==> config.mk <==
export PLATFORM = asap7
export DESIGN_NAME = decode_stage
export DESIGN_NICKNAME = d
export VERILOG_FILES = /design/src/rtl/decode_stage_pkg.sv /design/src/rtl/decode_logic.sv /design/src/rtl/decode_stage.sv
export SDC_FILE = /design/constraint.sdc
export NUM_CORES = 1
export LEC_CHECK = 0
export BUFFER_PORTS_ARGS = -buffer_cell BUFx3_ASAP7_75t_R
export CAP_MARGIN = 0
export CORE_MARGIN = 1
export CORE_UTILIZATION = 28
export CORNER = TC
export CTS_CLUSTER_SIZE = 24
export DETAILED_ROUTE_END_ITERATION = 16
export MAX_ROUTING_LAYER = M5
export REMOVE_ABC_BUFFERS = 1
export SYNTH_ARGS = -nofsm -noshare
export SYNTH_HDL_FRONTEND = slang
export SYNTH_HIERARCHICAL = 1
export SYNTH_MINIMUM_KEEP_SIZE = 0
export SYNTH_SLANG_ARGS = --single-unit
==> constraint.sdc <==
# times in ps, capacitances in fF
create_clock -name clk -period 580 [get_ports clk]
set_input_delay 174 -clock clk [delete_from_list [all_inputs] [get_ports clk]]
set_output_delay 174 -clock clk [all_outputs]
set_load 3 [all_outputs]
==> src/rtl/decode_stage_pkg.sv <==
// rtl/decode_stage_pkg.sv - opcode/funct3 constants, control bundle and FSM state types
package decode_stage_pkg;

  localparam logic [6:0] OPC_R  = 7'b0110011;
  localparam logic [6:0] OPC_I1 = 7'b0000011;
  localparam logic [6:0] OPC_I2 = 7'b0010011;
  localparam logic [6:0] OPC_S  = 7'b0100011;
  localparam logic [6:0] OPC_B  = 7'b1100011;
  localparam logic [6:0] OPC_J  = 7'b1101111;

  localparam logic [2:0] F3_LDB = 3'b000;
  localparam logic [2:0] F3_STB = 3'b000;

  typedef struct packed {
    logic y_sel;
    logic write;
    logic read_mmu;
    logic write_mmu;
    logic byte_sel;
    logic branch;
    logic load;
    logic jump;
    logic illegal;
  } ctrl_t;

  typedef enum logic {ST_EMPTY, ST_FULL} state_t;

endpackage

==> src/rtl/decode_logic.sv <==
// rtl/decode_logic.sv - combinational instruction decoder: op bundle, immediate, flags, source use
module decode_logic
  import decode_stage_pkg::*;
#(
  parameter int XLEN = 32,
  parameter int OPW  = 14
) (
  input  logic [31:0]     i_ir,
  output logic [OPW-1:0]  o_op,
  output logic [XLEN-1:0] o_immed,
  output ctrl_t           o_ctrl,
  output logic            o_use_rs1,
  output logic            o_use_rs2
);

  logic [6:0]      w_opc;
  logic [2:0]      w_f3;
  logic [6:0]      w_f7;
  logic [XLEN-1:0] w_imm_i, w_imm_s, w_imm_b, w_imm_j;

  assign w_opc = i_ir[6:0];
  assign w_f3  = i_ir[14:12];
  assign w_f7  = i_ir[31:25];

  assign w_imm_i = {{(XLEN-12){i_ir[31]}}, i_ir[31:20]};
  assign w_imm_s = {{(XLEN-12){i_ir[31]}}, i_ir[31:25], i_ir[11:7]};
  assign w_imm_b = {{(XLEN-13){i_ir[31]}}, i_ir[31], i_ir[7], i_ir[30:25], i_ir[11:8], 1'b0};
  assign w_imm_j = {{(XLEN-21){i_ir[31]}}, i_ir[31], i_ir[19:12], i_ir[20], i_ir[30:21], 1'b0};

  always_comb begin
    o_op      = '0;
    o_immed   = '0;
    o_ctrl    = '0;
    o_use_rs1 = 1'b0;
    o_use_rs2 = 1'b0;
    case (w_opc)
      OPC_R: begin
        o_op         = OPW'({w_opc, w_f7});
        o_ctrl.y_sel = 1'b1;
        o_ctrl.write = 1'b1;
        o_use_rs1    = 1'b1;
        o_use_rs2    = 1'b1;
      end
      OPC_I1: begin
        o_op            = OPW'({w_opc, 4'b0, w_f3});
        o_immed         = w_imm_i;
        o_ctrl.write    = 1'b1;
        o_ctrl.read_mmu = 1'b1;
        o_ctrl.load     = 1'b1;
        o_ctrl.byte_sel = (w_f3 == F3_LDB);
        o_use_rs1       = 1'b1;
      end
      OPC_I2: begin
        o_op         = OPW'({w_opc, 4'b0, w_f3});
        o_immed      = w_imm_i;
        o_ctrl.write = 1'b1;
        o_use_rs1    = 1'b1;
      end
      OPC_S: begin
        o_op             = OPW'({w_opc, 4'b0, w_f3});
        o_immed          = w_imm_s;
        o_ctrl.write_mmu = 1'b1;
        o_ctrl.byte_sel  = (w_f3 == F3_STB);
        o_use_rs1        = 1'b1;
        o_use_rs2        = 1'b1;
      end
      OPC_B: begin
        o_op          = OPW'({w_opc, 4'b0, w_f3});
        o_immed       = w_imm_b;
        o_ctrl.y_sel  = 1'b1;
        o_ctrl.branch = 1'b1;
        o_use_rs1     = 1'b1;
        o_use_rs2     = 1'b1;
      end
      OPC_J: begin
        o_op         = OPW'({w_opc, 7'b0});
        o_immed      = w_imm_j;
        o_ctrl.write = 1'b1;
        o_ctrl.jump  = 1'b1;
      end
      default: o_ctrl.illegal = 1'b1;
    endcase
  end

endmodule

==> src/rtl/decode_stage.sv <==
// rtl/decode_stage.sv - registered decode stage: load-use hazard, valid/ready handshake, bubble counter
module decode_stage
  import decode_stage_pkg::*;
#(
  parameter int XLEN  = 32,
  parameter int NREGS = 32,
  parameter int OPW   = 14,
  parameter int CNTW  = 32,
  localparam int RW   = $clog2(NREGS)
) (
  input  logic            clk,
  input  logic            reset,
  input  logic            in_valid,
  output logic            in_ready,
  input  logic [31:0]     in_ir,
  input  logic [XLEN-1:0] in_pc,
  input  logic            flush,
  input  logic            out_ready,
  output logic            out_valid,
  output logic [OPW-1:0]  out_op,
  output logic [RW-1:0]   out_addr_a,
  output logic [RW-1:0]   out_addr_b,
  output logic [RW-1:0]   out_addr_d,
  output logic [XLEN-1:0] out_immed,
  output logic [XLEN-1:0] out_pc,
  output logic            out_y_sel,
  output logic            out_write,
  output logic            out_read_mmu,
  output logic            out_write_mmu,
  output logic            out_byte_sel,
  output logic            out_branch,
  output logic            out_load,
  output logic            out_jump,
  output logic            out_illegal,
  output logic [CNTW-1:0] bubble_count
);

  logic [OPW-1:0]  w_op;
  logic [XLEN-1:0] w_immed;
  ctrl_t           w_ctrl;
  logic            w_use_rs1, w_use_rs2;
  logic [RW-1:0]   w_rs1, w_rs2, w_rd;
  logic            w_hazard, w_accept, w_fire;

  state_t          r_state;
  logic [OPW-1:0]  r_op;
  logic [RW-1:0]   r_addr_a, r_addr_b, r_addr_d;
  logic [XLEN-1:0] r_immed, r_pc;
  ctrl_t           r_ctrl;
  logic [CNTW-1:0] r_bubbles;

  decode_logic #(.XLEN(XLEN), .OPW(OPW)) u_decode (
    .i_ir      (in_ir),
    .o_op      (w_op),
    .o_immed   (w_immed),
    .o_ctrl    (w_ctrl),
    .o_use_rs1 (w_use_rs1),
    .o_use_rs2 (w_use_rs2)
  );

  assign w_rs1 = in_ir[15 +: RW];
  assign w_rs2 = in_ir[20 +: RW];
  assign w_rd  = in_ir[7 +: RW];

  // A load still sitting in the register cannot forward to a consumer entering now.
  assign w_hazard = out_valid && r_ctrl.load && (r_addr_d != '0) && in_valid &&
                    ((w_use_rs1 && (w_rs1 == r_addr_d)) || (w_use_rs2 && (w_rs2 == r_addr_d)));

  assign in_ready = !reset && !flush && !w_hazard && (!out_valid || out_ready);
  assign w_accept = in_valid && in_ready;
  assign w_fire   = out_valid && out_ready;

  always_ff @(posedge clk) begin
    if (reset) begin
      r_state   <= ST_EMPTY;
      r_op      <= '0;
      r_addr_a  <= '0;
      r_addr_b  <= '0;
      r_addr_d  <= '0;
      r_immed   <= '0;
      r_pc      <= '0;
      r_ctrl    <= '0;
      r_bubbles <= '0;
    end else if (flush) begin
      r_state <= ST_EMPTY;
    end else begin
      if (w_accept) begin
        r_op     <= w_op;
        r_addr_a <= w_rs1;
        r_addr_b <= w_rs2;
        r_addr_d <= w_rd;
        r_immed  <= w_immed;
        r_pc     <= in_pc;
        r_ctrl   <= w_ctrl;
      end
      case (r_state)
        ST_EMPTY: if (w_accept) r_state <= ST_FULL;
        ST_FULL: if (w_fire) begin
          r_state <= w_accept ? ST_FULL : ST_EMPTY;
          if (w_hazard && (r_bubbles != '1)) r_bubbles <= r_bubbles + CNTW'(1);
        end
      endcase
    end
  end

  assign out_valid     = (r_state == ST_FULL);
  assign out_op        = r_op;
  assign out_addr_a    = r_addr_a;
  assign out_addr_b    = r_addr_b;
  assign out_addr_d    = r_addr_d;
  assign out_immed     = r_immed;
  assign out_pc        = r_pc;
  assign out_y_sel     = r_ctrl.y_sel;
  assign out_write     = r_ctrl.write;
  assign out_read_mmu  = r_ctrl.read_mmu;
  assign out_write_mmu = r_ctrl.write_mmu;
  assign out_byte_sel  = r_ctrl.byte_sel;
  assign out_branch    = r_ctrl.branch;
  assign out_load      = r_ctrl.load;
  assign out_jump      = r_ctrl.jump;
  assign out_illegal   = r_ctrl.illegal;
  assign bubble_count  = r_bubbles;

endmodule

**Yosys cells after proc, flatten, opt, wreduce, memory -nomap -nowiden**

Cells that the tools add are included.

- Register bits after elaboration: 134
- Memories: 0
- Bits of input ports: 69
- ROM bits: 0
- Latch bits: 0
- RAM bits: 0

- Shifts and indexed selects: 0
- Bitwise operators: 2
- Reductions and logical operators: 31
- Multiplexer cells: 15
- Equal/unequal tests: 9
- Order comparisons: 0
- Multiply operators: 0
- Div/mod/pow operators: 0
- Add/subtract/negate cells: 1

Operators by type and width:

| kind | number |
|---|---|
| $pmux W32 S4 | 1 |
| $pmux W14 S3 | 1 |
| $add A32 B1 Y32 const B | 1 |
| $ne A32 B32 Y1 const B | 1 |
| $eq A7 B6 Y1 const B | 2 |
| $eq A7 B7 Y1 const B | 2 |
| $logic_and A1 B1 Y1 | 12 |
| $mux W1 | 12 |
| $eq A5 B5 Y1 | 2 |
| $reduce_or A2 Y1 | 4 |
| $reduce_or A4 Y1 | 2 |
| $eq A7 B2 Y1 const B | 1 |
| $eq A7 B5 Y1 const B | 1 |
| $reduce_or A6 Y1 | 1 |
| $reduce_bool A5 Y1 | 1 |
| $reduce_or A5 Y1 | 1 |
| $logic_not A1 Y1 | 4 |
| $reduce_and A4 Y1 | 1 |
| $logic_not A3 Y1 | 1 |
| $reduce_or A3 Y1 | 1 |
| $logic_or A1 B1 Y1 | 2 |
| $not A1 Y1 | 2 |
| $pmux W1 S2 | 1 |
| $reduce_and A2 Y1 | 1 |

**Depth between registers and ports, before layout**

Gate-level depths: netlist of the first run.

- Depth in word-level cells: 13
- Depth in mapped cells: 12
- Mapped depth without buffers: 8

**Cells and area by module**

The synthesis of the first run kept the hierarchy.

Modules (own cells, without submodules):

| module | sequential area each (um2) | times used | cells an instance | area each (um2) |
|---|---|---|---|---|
| decode_stage | 39.366 | 1 | 677 | 85.847 |
| decode_logic | 0.000 | 1 | 93 | 10.468 |

**Least setup slack after synthesis of the first run**

OpenSTA, ideal clock, no wires.

- Kind: input-to-output
- Start point: input in_ir[0]
- End point: output in_ready
- Path slack: 34.1 ps
- Stages: 8
- Data arrival time: 371.9 ps
- Buffers on the path: 2
- Path through: AND2x4 > BUFx6f > AND4x2 > BUFx6f > OR2x2 > AND2x2 > AOI22x1 > OA21x2

- Longest elaborated chain between the ends: 9

Ends and longest elaborated chain:

| element | RTL line | text |
|---|---|---|
| start, declared | decode_stage.sv:15 | `input logic [31:0] in_ir,` |
| $eq A7 B6 Y1 / $eq A7 B7 Y1 (equally long branches) | decode_logic.sv:36 | `case (w_opc)` |
| $reduce_or A3 Y1 (no line) * | - |  |
| $mux W1 * | decode_logic.sv:36 |  |
| named net w_use_rs2 | decode_stage.sv:41 | `logic w_use_rs1, w_use_rs2;` |
| $logic_and A1 B1 Y1 * | decode_stage.sv:67 | `((w_use_rs1 && (w_rs1 == r_addr_d)) \|\| (w_use_rs2 && (w_rs2 == r_addr_d)));` |
| $logic_or A1 B1 Y1 * | decode_stage.sv:67 |  |
| $logic_and A1 B1 Y1 * | decode_stage.sv:66 | `assign w_hazard = out_valid && r_ctrl.load && (r_addr_d != '0) && in_valid &&` |
| $logic_not A1 Y1 * | decode_stage.sv:69 | `assign in_ready = !reset && !flush && !w_hazard && (!out_valid \|\| out_ready);` |
| $logic_and A1 B1 Y1 * (2 in series) | decode_stage.sv:69 |  |
| end, declared | decode_stage.sv:14 | `output logic in_ready,` |

The timed path passes the listed nets; every way through them passes the cells marked *.

**Final worst setup path of the first run**

- Start point: input in_ir[3]
- End point: output in_ready

The elaborated chain is that of the path after synthesis.

==> results of run 1 <==
## layout make-up
| type | instances | area [um^2] | area share |
|---|---|---|---|
| clock buffer | 23 | 5.21 | 0.0433 |
| tap | 136 | 3.97 | 0.0330 |
| inverter | 146 | 6.43 | 0.0535 |
| clock inverter | 9 | 1.05 | 0.00873 |
| multi-input combinational | 419 | 44.6 | 0.371 |
| sequential | 135 | 39.4 | 0.327 |
| timing repair buffer | 219 | 19.6 | 0.163 |
## power by group
part / internal [mW] / switching (mW) / total [mW]
Combinational: 0.0458 / 0.0421 / 0.0880
Clock: 0.198 / 0.125 / 0.323
Sequential: 0.291 / 0.00812 / 0.299
## layout by cell type (no fill, tap or decap), types with 2 or more instances in the layout
cell type,count
BUFx24,3
AND5x1,10
AND4x1,5
AO221x1,5
BUFx3,213
XOR2x2,10
AO32x1,12
NOR2x1,18
AO21x1,25
OA31x2,7
OR2x2,9
OR3x1,18
INVx1,144
OR4x1,8
AO31x2,3
BUFx10,20
OA21x2,4
OR5x1,3
OA211x2,109
INVx3,5
NOR3x1,3
INVx5,2
INVx6,2
DFFHQNx1,135
NAND2x1,112
AOI21x1,6
AND2x2,19
BUFx6f,4
AND3x1,20
OAI21x1,5
## stage by stage
step | power, mW | setup WS (ps) | setup TNS, ps
after detailed placement | 0.396 | 33.3 | 0
final | 0.710 | 34.1 | 0
after floorplan | 0.369 | -526 | -54878
after global routing | 0.729 | 25.6 | 0
after global placement | 0.396 | 35.2 | 0
after CTS | 0.717 | 33.7 | 0
## path summary, 6_finish.rpt
check                                     start         endpoint  slack, ps  cells after the start
worst max register to register  bubble_count[0]  bubble_count[5]        185                      7
worst min register to register  bubble_count[3]  bubble_count[3]         57                      1
worst max-delay path                   in_ir[3]         in_ready         34                      8
worst min-delay path            bubble_count[3]  bubble_count[3]         57                      1
## cell families (layout without fill, tap and decap cells)
kind of cell	Yosys count	count (layout)	share of synthesized area
AND/OR/NAND/NOR	229	229	0.221
flip-flops	135	135	0.409
XOR/XNOR	11	11	0.0183
AO/OA/AOI/OAI	179	179	0.223
buffers and inverters	216	397	0.128
## registers in the layout (all words and copies together), names as in the netlist, 5 cells and up
register	count
out_op	14
bubble_count	32
out_addr_b	5
out_immed	32
out_addr_a	5
out_addr_d	5
out_pc	32
## worst register-to-register path, delay by kind of cell (launching register included)
kind / cells / stage delay (ps)
buffers and inverters: 1 / 37
DFF: 1 / 70
and+or+nand+nor: 5 / 243
AOI/OAI and AO/OA: 1 / 29
## routing by layer
| layer | GRT usage | up-vias | part of all wire |
|---|---|---|---|
| M1 | - | 2887 | - |
| M2 | 0.156 | 3824 | 0.45 |
| M3 | 0.117 | 407 | 0.44 |
| M4 | 0.0301 | 112 | 0.084 |
| M5 | 0.0195 | 0 | 0.035 |
| M6 | - | 0 | 0 |
| M7 | - | - | 0 |
==> summary.md, run 1 <==
| Metric | Value |
|---|---|
| Placed insts | ~1,100 |
| Bufs and invs on worst path | 2 |
| Drt pass-1 iters | 4 |
| Final Hold Viols | 0 |
| Slowest CP cell | AND5x1 |
| Final instance area | approximately 120 um^2 |
| 1st-iter DRT viols | around 200 |
| Core area | 339 um^2 |
| Dpl hpwl | around 1600 um |
| Die Wd | ~20 um |
| Average size of a mapped cell | around 0.13 um^2 |
| Synth Instances | 770 |
| Clock slew at reported path FFs | about 18 ps |
| Die area | roughly 420 um^2 |
| Row cnt | slightly below 70 |
| Yosys warning count | 33 |
| Global route overflow | 0 |
| Share of the synthesized area in the top cell type | 0.409 |
| Die height | around 21 um |
| RSZ-0062 raised after global routing | false |
| Most used cell, CP | BUFx3 |
| Hold crit path type | register to register |
| Wl on M2 | about 1000 um |
| Global-route wire length before repair | 3570 um |
| GRT Total Usage | 0.0853 |
| Vias in the first global route | 6,771 |
| Final non-filler cell total | roughly 1,100 |
| TritonCTS clock tree | built |
| Req. time, crit path | approximately 400 ps |
| Final setup fails | 0 |
| Max Clock Freq | ~1.8 GHz |
| N_diodes | 0 |
| Buffers on Ports | roughly 200 |
| Synth top area cells | DFFHQNx1, OA211x2, NAND2x1 |
| Relative slew slack | 0.463 |
| DRT Wirelength | 2280 um |
| DR WL M4 | approximately 190 um |
| Cts repair resizes | 0 |
| Final GP Congestion | a little under 0.6 |
| Share of cells above drive strength 1 | 0.442 |
| CP delay by family, top | simple AND/OR/NAND/NOR gates |
| Clock root cell | BUFx4 |
| Crit start category | primary input |
| Yosys top cell by area | DFFHQNx1 |
| Antenna-violating nets left | 0 |
| Most common cell in the netlist | INVx1 |
| Ys flop type | DFFHQNx1 |
| Max-cap viol count | 0 |
| Setup Buffers After CTS | 0 |
| Fin crit share | 0.941 |
| Routed via count | 7,230 |
| Largest net degree at the start of global routing | 69 |
| Post-synthesis register bit count | 135 |
| Distinct cells, synth | 37 |
| Boundary pin count | a little over 200 |
| Slew Viols, Final | 0 |
| Mapped Area | between 90 and 100 um^2 |
| Final Skew | 6.14 ps |
| LEAKAGE | 122 nW |
| Critical path, cell by cell | BUFx3 -> NOR2x1 -> AND5x1 -> OR2x2 -> AND2x2 -> AOI22x1 -> OA21x2 -> BUFx3 |
| Commonest cells in the netlist | INVx1, DFFHQNx1, NAND2x1 |
| CP peak stage delay | slightly below 50 ps |
| Post-synthesis sequential area ratio | 0.409 |
| FILL cells | around 1,600 |
| Power per Cell Area | ~5900 nW/um^2 |
| WP data arrival | approximately 370 ps |
| Crit end category | primary output |
| Longest Clk Path Bufs | 2 |
| CTS Buf Count | 17 |
| Kind of critical path | primary input to primary output |
| Min cycle time layout | 546 ps |
| H-tree depth | 4 |
| Vias per cell | 6.65 |
| Max Fanout on Critical Path | 7 |
| Clock latency on the worst-skew pair | around 86 ps |
| Routed length per placed instance | between 2 and 2.5 um |
| Initial core utilization | 0.284 |
| Worst-Margin Slew | 172 ps |
| Status | complete, no violations |
| Max rail drop VDD | about 2.1 mV |
| Area growth syn-to-layout | 24.8% |
| Final Util | 0.355 |
| CTS sink count | 135 |
| Post-CTS Hold Fix Bufs | 0 |
| Routed M3 length | 991 um |
| Hold WS | 57.3 ps |
| FFs w/ async S/R, synth | 0 |
| Final nets | ~1,000 |
| Post-DP Area | 114 um^2 |
| Post-route DRC | 0 |
Note: power is estimated with default switching activity, not from simulation.
==> inputs of run 2 (changes only) <==
--- a/config.mk
+++ b/config.mk
@@ -12,10 +12,9 @@
 export CORNER = TC
 export CTS_CLUSTER_SIZE = 24
 export DETAILED_ROUTE_END_ITERATION = 16
+export GPL_ROUTABILITY_DRIVEN = 1
 export MAX_ROUTING_LAYER = M5
 export REMOVE_ABC_BUFFERS = 1
 export SYNTH_ARGS = -nofsm -noshare
 export SYNTH_HDL_FRONTEND = slang
-export SYNTH_HIERARCHICAL = 1
-export SYNTH_MINIMUM_KEEP_SIZE = 0
 export SYNTH_SLANG_ARGS = --single-unit
==> summary.md, run 2 <==
| Metric | Value |
|---|---|
| Status | complete, no violations |
| Final nets | 952 (-5.5%) |
| LEAKAGE | 115 nW (-6.1%) |
| Final setup fails | 0 (unchanged) |
| Max Clock Freq | 1.81 GHz (-1.0%) |
| Clock slew at reported path FFs | 15 ps (-2 ps) |
| Boundary pin count | 205 (unchanged) |
| Hold EP | bubble_count[31] |
| DRT Wirelength | 2310 um (+1.4%) |
| Cts repair resizes | 0 (unchanged) |
| CTS Buf Count | 17 (unchanged) |
| Fin crit share | 0.951 (+0.00955) |
| Initial core utilization | 0.283 (-0.000760) |
| Final Skew | 6.15 ps (+0.0132 ps) |
| Hold crit path type | register to register |
| Max-cap viol count | 0 (unchanged) |
| FFs w/ async S/R, synth | 0 (unchanged) |
| Vias in the first global route | 6,624 (-2.2%) |
| TritonCTS clock tree | built |
| Post-synthesis sequential area ratio | 0.400 (-0.00892) |
| Largest net degree at the start of global routing | 82 (+19%) |
| Crit end category | primary output |
| Vias per cell | 7.03 (+5.7%) |
| Relative slew slack | 0.340 (-0.123) |
| Slew Viols, Final | 0 (unchanged) |
| N_diodes | 0 (unchanged) |
| Min cycle time layout | 551 ps (+5.54 ps) |
| Final GP Congestion | 0.589 (+1.2%) |
| Synth Instances | 717 (-6.9%) |
| Commonest non-fill, non-tap cell in the layout | BUFx3 |
| Placed insts | 994 (-5.8%) |
| Commonest cells in the netlist | INVx1, DFFHQNx1, AO21x1 |
| Drt pass-1 iters | 3 (-1) |
| Dpl hpwl | 1640 um (+0.85%) |
| WP data arrival | 377 ps (+6 ps) |
| RSZ-0062 raised after global routing | false |
| Commonest cells after routing, fill and taps aside | BUFx3, INVx1, DFFHQNx1, AO21x1, OA211x2 |
| Power per Cell Area | 5530 nW/um^2 (-6.3%) |
| Clock latency on the worst-skew pair | 85 ps (about the same) |
| Share of cells above drive strength 1 | 0.408 (-0.0332) |
| Distinct cells, synth | 33 (-11%) |
| CTS sink count | 120 (-11%) |
| 1st-iter DRT viols | 125 (-37%) |
| Share of the synthesized area in the top cell type | 0.400 (-0.00892) |
| Longest Clk Path Bufs | 2 (unchanged) |
| Yosys top cell by area | DFFHQNx1 |
| Hold WS | 56.6 ps (-0.673 ps) |
| Area growth syn-to-layout | 26.4% |
| Global-route wire length before repair | 3490 um (-2.4%) |
| Average size of a mapped cell | 0.122 um^2 (-2.4%) |
| Final non-filler cell total | 1,026 (-5.6%) |
| Min-Delay Path Depth | 1 (unchanged) |
| Most common cell in the netlist | INVx1 |
| Routed via count | 7,210 (-0.28%) |
| Antenna-violating nets left | 0 (unchanged) |
| R2r worst-path depth | 7 (unchanged) |
| Clock root cell | BUFx4 |
| Die Wd | 19.7 um (-4.2%) |
| Reg2Reg Setup Slack | 146 ps (-40 ps) |
| Yosys warning count | 1 (-97%) |
| Mapped Area | 87.5 um^2 (-9.1%) |
| Die height | 19.7 um (-4.2%) |
| Row cnt | 65 (-4.4%) |
| Worst hold start | bubble_count[31] |
| Post-synthesis register bit count | 120 (-11%) |
| Crit start category | primary input |
| GRT Total Usage | 0.0927 (+0.00736) |
| Global route overflow | 0 (unchanged) |
| Req. time, crit path | 406 ps (about the same) |
| Setup Buffers After CTS | 0 (unchanged) |
| Slowest CP cell | OR5x1 |
| Die area | 387 um^2 (-8.3%) |
| Buffers on Ports | 204 (unchanged) |
| Routed length per placed instance | 2.25 um (+7.4%) |
| Max rail drop VDD | 1.81 mV (-12%) |
| Worst r2r src | out_addr_d[3] |
| Post-route DRC | 0 (unchanged) |
| H-tree depth | 4 (unchanged) |
| Max Fanout on Critical Path | 3 (-4) |
| Ys flop type | DFFHQNx1 |
| Critical path, cell by cell | BUFx3 -> XNOR2x1 -> OR3x1 -> OR5x1 -> OA22x2 -> AND2x2 -> BUFx3 |
| Post-CTS Hold Fix Bufs | 0 (unchanged) |
| Kind of critical path | primary input to primary output |
| CP peak stage delay | 56 ps (+6 ps) |
| Final Hold Viols | 0 (unchanged) |
| Most used cell, CP | BUFx3 |
| Final Util | 0.358 (+0.00338) |
| Synth top area cells | DFFHQNx1, AO21x1, OA211x2 |
| Worst-Margin Slew | 211 ps (+39.3 ps) |
| R2R Path End | out_immed[15] |
| Core area | 309 um^2 (-8.9%) |
run 2: cell types whose count changed after synthesis, sizes merged, moves of 14 or more:
cell	delta
NOR2	+17
DFFHQN	-15
NAND2	-105
AO21	+79
OA211	-37
INV	-14
run 2: critical path: cells and delay by family:
kind,cells,cell delay [ps]
buffers and inverters,2,38
AND/OR/NAND/NOR,3,110
AO/OA/AOI/OAI,1,35
XOR/XNOR,1,19
run 2: how the worst max path moves through the flow:
stage	start	end	slack, ps	depth (start not counted)
finish	in_ir[18]	in_ready	29	7
global route	in_ir[18]	in_ready	25	7
global placement	in_ir[18]	out_immed[17]	28	8
floorplan	in_ir[18]	out_immed[0]	-126	6
CTS	in_ir[18]	in_ready	30	7
detailed placement	in_ir[18]	out_immed[15]	28	8
run 2: per-stage QoR:
step           worst slack (ps)  TNS, ps  instance area, um^2  power [mW]
5_1_grt                    24.7        0                  111       0.629
4_1_cts                    30.3        0                  111       0.618
3_5_place_dp               28.5        0                  105       0.342
2_1_floorplan              -126    -9080                 82.7       0.308
3_3_place_gp               28.3        0                  105       0.342
6_report                   28.6        0                  111       0.612
run 2: cell families (layout without fill, tap and decap cells):
group                  after synthesis  in the layout  synth area share
AND/OR/NAND/NOR                    159            159             0.176
XOR/XNOR                            10             10            0.0188
AO/OA/AOI/OAI                      231            231             0.284
flip-flops                         120            120             0.400
buffers and inverters              197            376             0.122
run 2: cell type report:
cell class	instances	area, um^2
clock buffer	19	3.88
timing repair buffer	212	18.7
sequential	120	35.0
multi-input combinational	400	41.9
tap	130	3.79
fill	1521	198
clock inverter	13	1.59
inverter	132	5.79
run 2: where the power goes:
| part | internal (mW) | total, mW | switching, mW |
|---|---|---|---|
| Combinational | 0.0383 | 0.0738 | 0.0355 |
| Clock | 0.154 | 0.278 | 0.125 |
| Sequential | 0.256 | 0.260 | 0.00385 |
run 2: per-layer routing:
metal | routed length [um] | vias up | global-route usage
M1 | - | 2796 | -
M2 | 963 | 3811 | 0.168
M3 | 985 | 473 | 0.126
M4 | 231 | 130 | 0.0310
M5 | 129 | 0 | 0.0262
M6 | 0 | 0 | -
M7 | 0 | - | -
==> inputs of run 3 (changes only) <==
--- a/config.mk
+++ b/config.mk
@@ -7,6 +7,7 @@
 export LEC_CHECK = 0
 export BUFFER_PORTS_ARGS = -buffer_cell BUFx3_ASAP7_75t_R
 export CAP_MARGIN = 0
+export CORE_ASPECT_RATIO = 1.2
 export CORE_MARGIN = 1
 export CORE_UTILIZATION = 28
 export CORNER = TC
==> summary.md, run 3 (synthesis results as in run 2) <==
| Metric | Value |
|---|---|
| Status | complete, no violations |
| DRT Wirelength | 2390 um (+3.4%) |
| Hold EP | bubble_count[31] |
| Largest net degree at the start of global routing | 83 (+1.2%) |
| GRT Total Usage | 0.0967 (+0.00400) |
| Routed length per placed instance | 2.30 um (+2.0%) |
| Clock slew at reported path FFs | 15 ps (about the same) |
| Clock latency on the worst-skew pair | 84 ps (about the same) |
| Relative slew slack | 0.485 (+0.145) |
| Final nets | 954 (+0.21%) |
| Boundary pin count | 205 (unchanged) |
| Final Skew | 6.07 ps (-0.0812 ps) |
| Antenna-violating nets left | 0 (unchanged) |
| Routed via count | 7,045 (-2.3%) |
| N_diodes | 0 (unchanged) |
| Dpl ws | 32.8 ps (+4.28 ps) |
| Slew Viols, Final | 0 (unchanged) |
| Max Clock Freq | 1.84 GHz (+1.3%) |
| Share of cells above drive strength 1 | 0.410 (+0.00132) |
| Final worst setup slack | 35.6 ps (+7.08 ps) |
| Cts repair resizes | 0 (unchanged) |
| Max Fanout on Critical Path | 3 (unchanged) |
| Worst r2r src | out_addr_d[0] |
| Max rail drop VDD | 2.61 mV (+44%) |
| Post-CTS Hold Fix Bufs | 0 (unchanged) |
| Crit end category | primary output |
| Hold WS | 56.1 ps (-0.504 ps) |
| Worst-Margin Slew | 165 ps (-46.5 ps) |
| Max-cap viol count | 0 (unchanged) |
| Worst hold start | bubble_count[31] |
| Final Hold Viols | 0 (unchanged) |
| Vias in the first global route | 6,816 (+2.9%) |
| Drt pass-1 iters | 4 (+1) |
| Area growth syn-to-layout | 28.5% |
| Core area | 308 um^2 (-0.15%) |
| RSZ-0062 raised after global routing | false |
| WP data arrival | 370 ps (-7 ps) |
| Row cnt | 71 (+9.2%) |
| Final setup fails | 0 (unchanged) |
| Commonest non-fill, non-tap cell in the layout | BUFx3 |
| Setup Buffers After CTS | 0 (unchanged) |
| Fin crit share | 0.939 (-0.0122) |
| Dpl hpwl | 1740 um (+6.2%) |
| CTS sink count | 120 (unchanged) |
| Die area | 388 um^2 (about the same) |
| 1st-iter DRT viols | 110 (-12%) |
| Final Util | 0.364 (+0.00650) |
| CTS Buf Count | 17 (unchanged) |
| Final GP Congestion | 0.563 (-4.3%) |
| Post-route DRC | 0 (unchanged) |
| Die Wd | 18.1 um (-7.8%) |
| H-tree depth | 4 (unchanged) |
| R2R Path End | out_pc[1] |
| Die height | 21.4 um (+8.6%) |
| Global-route wire length before repair | 3620 um (+3.9%) |
| Vias per cell | 6.77 (-3.6%) |
| Crit start category | primary input |
| Initial core utilization | 0.284 (+0.000428) |
| R2r worst-path depth | 8 (+1) |
| Clock root cell | BUFx4 |
| LEAKAGE | 118 nW (+2.7%) |
| Kind of critical path | primary input to primary output |
| Min cycle time layout | 544 ps (-7.08 ps) |
| TritonCTS clock tree | built |
| Reg2Reg Setup Slack | 146 ps (about the same) |
| FILL cells | 1,507 (-0.92%) |
| Hold crit path type | register to register |
| Min-Delay Path Depth | 1 (unchanged) |
| Total power | 0.681 mW (+11%) |
| Global route overflow | 0 (unchanged) |
| Setup TNS | 0 ps (unchanged) |
| Buffers on Ports | 204 (unchanged) |
| Commonest cells after routing, fill and taps aside | BUFx3, INVx1, DFFHQNx1, AO21x1, OA211x2 |
| Power per Cell Area | 6060 nW/um^2 (+9.5%) |
| Longest Clk Path Bufs | 2 (unchanged) |
| Req. time, crit path | 406 ps (about the same) |
-- run 3: critical path: stages --
cell and delay (ps):
BUFx3 17, XNOR2x1 20, OR3x1 29, OR5x1 54
OA22x2 33, AND2x2 21, BUFx3 20
-- run 3: area by class of cell --
class                      count  area (um^2)  share of cell area
multi-input combinational    400         41.9               0.373
sequential                   120         35.0               0.311
timing repair buffer         214         18.9               0.168
clock buffer                  29         6.44              0.0573
inverter                     132         5.79              0.0515
tap                          142         4.14              0.0368
clock inverter                 3        0.277             0.00246
-- run 3: layer usage --
layer  global-route usage  routed length [um]
M5                 0.0306                 141
M2                  0.157                 912
M3                  0.151                1170
M7                      -                   0
M4                 0.0250                 170
M6                      -                   0
-- run 3: worst max-delay path by stage --
stage,from,endpoint,slack [ps],cells past startpoint
floorplan,in_ir[18],out_immed[0],-126,6
global placement,in_ir[18],out_y_sel,33,9
detailed placement,in_ir[15],out_y_sel,33,9
CTS,in_ir[15],in_ready,36,7
global route,in_ir[18],in_ready,30,7
finish,in_ir[15],in_ready,36,7
-- run 3: metrics by stage --
step,area [um^2],instances
5_1_grt,112,1040
6_report,112,1040
3_3_place_gp,106,1008
2_1_floorplan,82.7,652
3_5_place_dp,106,1008
4_1_cts,112,1040
-- run 3: where the power goes --
part           leakage, nW  total [mW]  switching, mW  internal, mW
Combinational         81.0      0.0746         0.0361        0.0384
Clock                 10.1       0.346          0.111         0.235
Sequential            26.6       0.260        0.00374         0.257
